--- config.mk ---
export PLATFORM = asap7
export DESIGN_NAME = cdc_hs_arbiter
export DESIGN_NICKNAME = d
export VERILOG_FILES = /design/src/rtl/cdc_hs_arbiter.sv
export SDC_FILE = /design/constraint.sdc
export NUM_CORES = 1
export LEC_CHECK = 0
export ABC_CLOCK_PERIOD_IN_PS = 410
export BUFFER_PORTS_ARGS = -buffer_cell BUFx4_ASAP7_75t_R
export CAP_MARGIN = 30
export CORE_MARGIN = 1
export CORE_UTILIZATION = 55
export CORNER = BC
export DETAILED_ROUTE_END_ITERATION = 16
export PLACE_DENSITY = 0.88
export SLEW_MARGIN = 20
export SYNTH_ARGS = -nofsm -noshare
export SYNTH_HDL_FRONTEND = slang
export SYNTH_SLANG_ARGS = --single-unit
--- constraint.sdc ---
# times in ps, capacitances in fF
create_clock -name a_clk -period 410 [get_ports a_clk]
set_clock_uncertainty 20 [all_clocks]
set_input_delay 20.5 -clock a_clk [delete_from_list [all_inputs] [get_ports a_clk]]
set_output_delay 20.5 -clock a_clk [all_outputs]
set_load 3 [all_outputs]
--- src/rtl/cdc_hs_arbiter.sv ---
// cdc_hs_arbiter
//   Source-domain round-robin arbiter and four-phase handshake sequencer.
//   Several requesters share one 1-bit level-synchronized crossing channel.
//   The granted payload is latched and held on xfer_data while xfer_req is
//   raised. The block then waits for the synchronized acknowledge to rise
//   and fall, and pulses done (with err on a timeout) to the winner.
//
// Ports
//   a_clk          source-domain clock
//   a_rst_n        asynchronous reset, active-HIGH (despite the suffix)
//   req            per-requester request level, held until its done pulse
//   req_data       payload, slice i belongs to requester i
//   done           one-cycle completion pulse to the granted requester
//   err            one-cycle timeout flag, coincident with done
//   xfer_req       request level toward the bit synchronizer
//   xfer_data      latched payload, stable from xfer_req rise until done
//   xfer_ack_sync  acknowledge level, already synchronized into a_clk
//   busy           high whenever the sequencer is not idle
//   grant_id       current or last granted requester index
module cdc_hs_arbiter #(
   parameter int N_REQ   = 4,
   parameter int DATA_W  = 8,
   parameter int TMO_CYC = 255
) (
   input  logic                        a_clk,
   input  logic                        a_rst_n,
   input  logic [N_REQ-1:0]            req,
   input  logic [N_REQ*DATA_W-1:0]     req_data,
   output logic [N_REQ-1:0]            done,
   output logic [N_REQ-1:0]            err,
   output logic                        xfer_req,
   output logic [DATA_W-1:0]           xfer_data,
   input  logic                        xfer_ack_sync,
   output logic                        busy,
   output logic [$clog2(N_REQ)-1:0]    grant_id
);

   localparam int GID_W = $clog2(N_REQ);
   localparam int CNT_W = (TMO_CYC > 0) ? $clog2(TMO_CYC + 1) : 1;
   localparam logic [CNT_W-1:0] TMO_V = CNT_W'(TMO_CYC);

   typedef enum logic [1:0] {IDLE, REQ_HI, ACK_LO, DONE} state_t;

   state_t            state, state_n;
   logic [GID_W-1:0]  last_id, last_n;
   logic [GID_W-1:0]  grant_n;
   logic [CNT_W-1:0]  cnt, cnt_n;
   logic              err_flag, err_flag_n;
   logic              xfer_req_n, busy_n;
   logic [DATA_W-1:0] xfer_data_n;
   logic [N_REQ-1:0]  done_n, err_n;

   logic              pick_vld;
   logic [GID_W-1:0]  pick_id;
   logic [DATA_W-1:0] pick_data;

   // Round-robin search starting just after the last served requester.
   always_comb begin
      pick_vld = 1'b0;
      pick_id  = '0;
      for (int k = 1; k <= N_REQ; k++) begin
         logic [GID_W-1:0] idx;
         idx = GID_W'((int'(last_id) + k) % N_REQ);
         if (!pick_vld && req[idx]) begin
            pick_vld = 1'b1;
            pick_id  = idx;
         end
      end
   end

   // Payload mux for the winning requester.
   always_comb begin
      pick_data = '0;
      for (int i = 0; i < N_REQ; i++) begin
         if (pick_id == GID_W'(i)) pick_data = req_data[i*DATA_W +: DATA_W];
      end
   end

   // Next-state and next-output logic; every output is registered below.
   always_comb begin
      state_n     = state;
      last_n      = last_id;
      grant_n     = grant_id;
      cnt_n       = cnt;
      err_flag_n  = err_flag;
      xfer_req_n  = xfer_req;
      xfer_data_n = xfer_data;
      done_n      = '0;
      err_n       = '0;
      case (state)
         IDLE: begin
            // A stale ack from a previous exchange blocks arbitration.
            if (!xfer_ack_sync && pick_vld) begin
               grant_n     = pick_id;
               xfer_data_n = pick_data;
               xfer_req_n  = 1'b1;
               cnt_n       = '0;
               state_n     = REQ_HI;
            end
         end
         REQ_HI: begin
            // The ack is tested first, so it wins over a coincident timeout.
            if (xfer_ack_sync) begin
               xfer_req_n = 1'b0;
               state_n    = ACK_LO;
            end else if (TMO_CYC != 0 && cnt == TMO_V) begin
               xfer_req_n = 1'b0;
               err_flag_n = 1'b1;
               state_n    = ACK_LO;
            end else if (TMO_CYC != 0) begin
               cnt_n = cnt + 1'b1;
            end
         end
         ACK_LO: begin
            if (!xfer_ack_sync) begin
               done_n[grant_id] = 1'b1;
               err_n[grant_id]  = err_flag;
               state_n          = DONE;
            end
         end
         DONE: begin
            // done is visible during this cycle; no arbitration here, so the
            // requester has one edge to drop its req.
            last_n     = grant_id;
            err_flag_n = 1'b0;
            state_n    = IDLE;
         end
         default: state_n = IDLE;
      endcase
      busy_n = (state_n != IDLE);
   end

   always_ff @(posedge a_clk or posedge a_rst_n) begin
      if (a_rst_n) begin
         state     <= IDLE;
         last_id   <= GID_W'(N_REQ - 1);
         grant_id  <= '0;
         cnt       <= '0;
         err_flag  <= 1'b0;
         xfer_req  <= 1'b0;
         xfer_data <= '0;
         done      <= '0;
         err       <= '0;
         busy      <= 1'b0;
      end else begin
         state     <= state_n;
         last_id   <= last_n;
         grant_id  <= grant_n;
         cnt       <= cnt_n;
         err_flag  <= err_flag_n;
         xfer_req  <= xfer_req_n;
         xfer_data <= xfer_data_n;
         done      <= done_n;
         err       <= err_n;
         busy      <= busy_n;
      end
   end

endmodule

==> results.toml, run 1 <==
[outcome]
status = "finished clean"

[floorplanning]
rows = 26
die-width_um = 9.14
ios = 59
die_h_um = 9.14
dieArea_um2 = 83.5
coreArea_um2 = 49.7
initial_core_util_pct = 56.4

[worst_setup_path]
arrival_ps = 269
r2r-start = "state[0]"
timing.rr.end = "cnt[2]"
worst-setup-path-type = "reg2reg"
cp-start-kind = "register"
path_delay_family = "simple AND/OR/NAND/NOR gates"
rrSetupSlack_ps = 154
cp-end-kind = "register"
path_cells = "AND4x1 -> AOI21x1 -> AO21x1 -> AO32x1"
cp_max_fo = 29
max_stage_delay_ps = 96
cp_slowest_cell = "AND4x1"
r2r_cells = 4
required_ps = 423
path_buf_inv = 0

[hold_path]
hold_path.class = "in2async"

[logic_synthesis]
synth_compound_area_share_pct = 19.4
yosys_warnings = 1
yosysSeqAreaShare_pct = 44.6
ys_seq_elements = 33
syn_area_um2 = 28.0
synth_comb_area_leader = "simple AND/OR/NAND/NOR gates"
synthXorXnorAreaFrac_pct = 1.14
synth_top_cell_area_share_pct = 44.6
synth_cells = 211
avgSynthCellArea_um2 = 0.133
synth_cell_types = 25
synth_top_cell_by_area = "DFFASRHQNx1"
synth_fa_ha_area_share_pct = 0
synthTopCellsByArea = "DFFASRHQNx1 45%, AND2x2 10%, INVx1 5.3%"
synth-simple-area-share_pct = 26.5

[sta]
fmax_mhz = 3900
final_max_slew_viol_count = 0
grt_setup_unrepaired = "false"
relSlewSlack_pct = 47.7
hold_viol = 0
period_minus_slack_ps = 256
fin_crit_sh_pct = 62.5
setup_viol = 0
tightestPinTransition_ps = 167
finalSetupTns_ps = 0

[clock_tree]
clock_sinks = 33
cts_root_buf = "BUFx2"
ctsHoldBuffers = 7
clk_pin_slew_ps = 22
clockBufferDepth = 2
postCtsSetupRepairBufs = 0
cts-buffers-inserted = 5
cts_max_level = 2
cts_tree = "done"
cts_resized = 0
insertion_delay_ps = 37

[power]
p_leak_nw = 19.8
power_mw = 0.555
ir_worst_vdd_uv = 3290
power_density_mw_per_mm2 = 14800

[cells_and_area]
regArea_um2 = 12.5
fin_nets = 346
multiInputGateArea_um2 = 13.2
final_cells = 360
antennaDiodeCount = 0
fillers = 272
layout-drive-gt1-share_pct = 43.8
area_growth_pct = 34.0

[global_routing]
grt_usage_pct = 7.82
gr-total-overflow = 0
grt_pass1_wl_um = 864
grt_max_degree = 34
grt_pass1_vias = 2074

[routing]
drt_iter0_drc = 29
drc = 0
avgRoutedWirePerCell_um = 1.39
antenna_left = 0
first_pass_iters = 4
num_vias = 2115
wl_um = 500
vias_per_cell = 5.88

[place]
io_buffer_count = 58
gp_routability_congestion = 0.496
dp_cells = 345
dp_hpwl_um = 399

[flow_run]
cap_violations = 0
## logic make-up after synthesis
kind of cell / after synthesis
AND/OR/NAND/NOR: 83
flip-flops: 33
XOR/XNOR: 2
AO/OA/AOI/OAI: 49
buffers and inverters: 43
other: 1
## worst min-delay path, cell delays in order
cell	delay, ps
BUFx2	10
BUFx4	17
INVx1	5
BUFx3	31
## where the power goes
part	switching, mW	total, mW	internal [mW]
clock	0.0389	0.0911	0.0522
sequential	0.0402	0.185	0.145
combinational	0.131	0.278	0.147
## worst max path at each step
stage | slack (ps) | to | start | cells past startpoint
6_report | 154 | cnt[2] | state[0] | 4
3_5_place_dp | 157 | cnt[2] | req[3] | 6
5_1_grt | 144 | cnt[2] | state[0] | 4
2_1_floorplan | 196 | xfer_data[1] | last_id[1] | 7
3_3_place_gp | 160 | xfer_data[2] | req[3] | 5
4_1_cts | 153 | cnt[2] | state[0] | 4
## through the flow
| step | hold WS, ps | setup slack, ps | util (%) | area [µm²] |
|---|---|---|---|---|
| floorplan | 7.28 | 196 | - | 29.4 |
| global placement | 18.1 | 160 | 72.8 | 36.1 |
| detailed placement | 18.2 | 157 | 72.8 | 36.1 |
| CTS | 1.57 | 153 | 75.6 | 37.6 |
| global route | 1.17 | 144 | 75.6 | 37.6 |
| finish | 0.916 | 154 | 75.6 | 37.6 |
## Yosys cell counts
master	instances
INVx1	34
AND2x2	33
DFFASRHQNx1	33
NOR2x1	15
AO21x1	12
AND3x1	11
OA211x2	9
OA21x2	9
OR3x1	9
BUFx2	7
AOI21x1	6
OR2x2	5
AO221x1	4
OAI21x1	4
NAND2x1	3
OR4x1	3
AND4x1	2
AO21x2	2
AO32x1	2
BUFx6f	2
XNOR2x2	2
NAND3x1	1
OA31x2	1
OR5x1	1
TIEHIx1	1
## cells in the final DEF, fill, tap and decap left out, types with 9 or more instances in the layout
cell type    Yosys  routed
BUFx4            0      58
INVx1           34      34
AND2x2          33      33
DFFASRHQNx1     33      33
TIEHIx1          1      33
NOR2x1          15      15
BUFx2            7      13
AO21x1          12      12
AND3x1          11      11
OR3x1            9       9
OA211x2          9       9
OA21x2           9       9
## final cells by class
| cell class | instances | share of cell area [%] |
|---|---|---|
| Tie cell | 33 | 3.84 |
| Tap cell | 52 | 4.04 |
| Sequential cell | 33 | 33.3 |
| Clock buffer | 8 | 2.41 |
| Inverter | 34 | 3.96 |
| Multi-Input combinational cell | 134 | 35.1 |
| Timing Repair Buffer | 66 | 17.4 |
## registers in the layout, summed over array words and instances, names as in the netlist
signal and count:
last_id 2, busy 1, xfer_req 1, xfer_data 8, err_flag 1, err 4
grant_id 2, done 4, cnt 8, state 2
## layer usage
layer / part of all wire [%] / wire length, µm / vias to the layer above / GRT usage, %
M1: - / - / 852 / -
M2: 32 / 161 / 1095 / 15.1
M3: 49 / 245 / 131 / 15.3
M4: 12 / 62 / 37 / 4.17
M5: 6.4 / 32 / 0 / 3.90
M6: 0 / 0 / 0 / 0
M7: 0 / 0 / - / 0
Note: power is estimated with default switching activity, not from simulation.
==> run 2: changes to the inputs <==
--- a/config.mk
+++ b/config.mk
@@ -5,14 +5,14 @@
 export SDC_FILE = /design/constraint.sdc
 export NUM_CORES = 1
 export LEC_CHECK = 0
-export ABC_CLOCK_PERIOD_IN_PS = 410
+export ABC_CLOCK_PERIOD_IN_PS = 250
 export BUFFER_PORTS_ARGS = -buffer_cell BUFx4_ASAP7_75t_R
 export CAP_MARGIN = 30
 export CORE_MARGIN = 1
-export CORE_UTILIZATION = 55
+export CORE_UTILIZATION = 53
 export CORNER = BC
 export DETAILED_ROUTE_END_ITERATION = 16
-export PLACE_DENSITY = 0.88
+export PLACE_DENSITY = 0.86
 export SLEW_MARGIN = 20
 export SYNTH_ARGS = -nofsm -noshare
 export SYNTH_HDL_FRONTEND = slang
==> constraint.sdc (replaced) <==
# times in ps, capacitances in fF
create_clock -name a_clk -period 250 [get_ports a_clk]
set_clock_uncertainty 20 [all_clocks]
set_input_delay 12.5 -clock a_clk [delete_from_list [all_inputs] [get_ports a_clk]]
set_output_delay 12.5 -clock a_clk [all_outputs]
set_load 3 [all_outputs]
==> run 2 against run 1 <==
Total power increased by 69%; maximum frequency increased by 11%; first-iteration DRC count unchanged; critical path type unchanged; hold slack improved by 2.5 ps; core utilization increased by 0.37 points; final cell count increased by 3.6%.
==> results.toml, run 2 (synthesized netlist as in run 1, its figures left out) <==
[routing]
drt_iter0_drc = 29
first_pass_iters = 4
vias_per_cell = 5.92
drc = 0
avgRoutedWirePerCell_um = 1.42
num_vias = 2210
wl_um = 528
antenna_left = 0

[worst_setup_path]
required_ps = 255
cp-end-kind = "register"
timing.rr.end = "xfer_data[5]"
cp-start-kind = "register"
crit_end = "xfer_data[5]"
r2r_cells = 7
r2r-start = "last_id[1]"
worst-setup-path-type = "reg2reg"
crit_path_start = "last_id[1]"
cp_max_fo = 17
rrSetupSlack_ps = 19
arrival_ps = 235

[flow_run]
cap_violations = 0

[floorplanning]
coreArea_um2 = 50.8
die_h_um = 9.27
rows = 26
die-width_um = 9.27
initial_core_util_pct = 55.2
dieArea_um2 = 86.0
ios = 59

[sta]
period_minus_slack_ps = 231
fin_crit_sh_pct = 92.3
tightestPinTransition_ps = 125
fmax_mhz = 4340
hold_viol = 0
fin_ws_ps = 19.3
final_max_slew_viol_count = 0
finalSetupTns_ps = 0
setup_viol = 0
relSlewSlack_pct = 60.9
hold_ws_ps = 3.39
grt_setup_unrepaired = "false"

[power]
power_density_mw_per_mm2 = 24400
power_mw = 0.941
p_leak_nw = 20.5
ir_worst_vdd_uv = 5990

[global_routing]
m2_usage_pct = 15.7
top_usage_layer = "M3"
use_m4_pct = 5.00
gr-usage-m3_pct = 16.0
grt_pass1_wl_um = 906
grt_usage_pct = 8.05
grt_pass1_vias = 2099
grt_max_degree = 21
gr-total-overflow = 0

[place]
gp_routability_congestion = 0.513
preCtsSetupSlack_ps = 30.4
dpl_cell_area_um2 = 36.5
dp_hpwl_um = 418
io_buffer_count = 58

[clock_tree]
cts_tree = "done"
cts-buffers-inserted = 5
insertion_delay_ps = 37
clockBufferDepth = 2
cts_max_level = 2
clk_pin_slew_ps = 23
cts_resized = 0
cts_root_buf = "BUFx2"
clock_sinks = 33

[hold_path]
hold_path.class = "in2reg"

[cells_and_area]
antennaDiodeCount = 0
final_cell_mix = "58 x BUFx4, 34 x INVx1, 33 x AND2x2, 33 x DFFASRHQNx1, 33 x TIEHIx1"
layout-drive-gt1-share_pct = 46.1
area_growth_pct = 37.8
final_area_um2 = 38.6
fin_nets = 359
mostFrequentLayoutCell = "BUFx4"
reg_top3 = "cnt x8, xfer_data x8"

[outcome]
status = "finished clean"
-- run 2: area by class of cell --
type	count	area, µm²
Clock buffer	8	0.948
Fill cell	265	12.2
Inverter	34	1.49
Multi-Input combinational cell	134	13.2
Sequential cell	33	12.5
Tap cell	52	1.52
Tie cell	33	1.44
Timing Repair Buffer	79	7.52
-- run 2: how the worst min path moves through the flow --
| stage | startpoint | end | cells after the start | slack [ps] |
|---|---|---|---|---|
| after floorplan | xfer_ack_sync | err_flag | 2 | -0.7 |
| after global placement | xfer_req | xfer_req | 1 | 18 |
| after detailed placement | xfer_req | xfer_req | 1 | 19 |
| after CTS | xfer_ack_sync | err_flag | 5 | 3 |
| after global routing | req_data[29] | xfer_data[5] | 4 | 1 |
| final | req_data[31] | xfer_data[7] | 4 | 3 |
-- run 2: metrics by stage --
| step | util [%] | cells |
|---|---|---|
| 2_1_floorplan | - | 243 |
| 4_1_cts | 76.0 | 373 |
| 3_3_place_gp | 71.8 | 349 |
| 3_5_place_dp | 71.8 | 349 |
| 5_1_grt | 76.0 | 373 |
| 6_report | 76.0 | 373 |
-- run 2: what timing repair did --
item                                   in CTS  in global routing
endpoints found under the hold margin      31                  0
hold buffers                               16                  0
setup buffers                               0                  0
setup endpoints to repair                   0                  0
-- run 2: per-layer routing --
layer | vias to the layer above | wire length, µm
M4 | 25 | 75
M3 | 137 | 263
M1 | 878 | -
M7 | - | 0
M6 | 0 | 0
M5 | 0 | 20
M2 | 1170 | 169
-- run 2: power breakdown --
group | leakage, nW | switching (mW) | internal, mW | total, mW
registers | 3.56 | 0.0596 | 0.238 | 0.298
clock network | 0.750 | 0.0664 | 0.0895 | 0.156
logic | 16.2 | 0.229 | 0.258 | 0.487
total | 20.5 | 0.355 | 0.586 | 0.941
-- run 2: worst max-delay path, cell delays in order, from the launching register on --
cell         delay [ps]
DFFASRHQNx1          52
INVx1                21
AND3x1               26
OA21x2               34
AND2x2               21
AO21x1               11
BUFx2                13
AO221x1              17
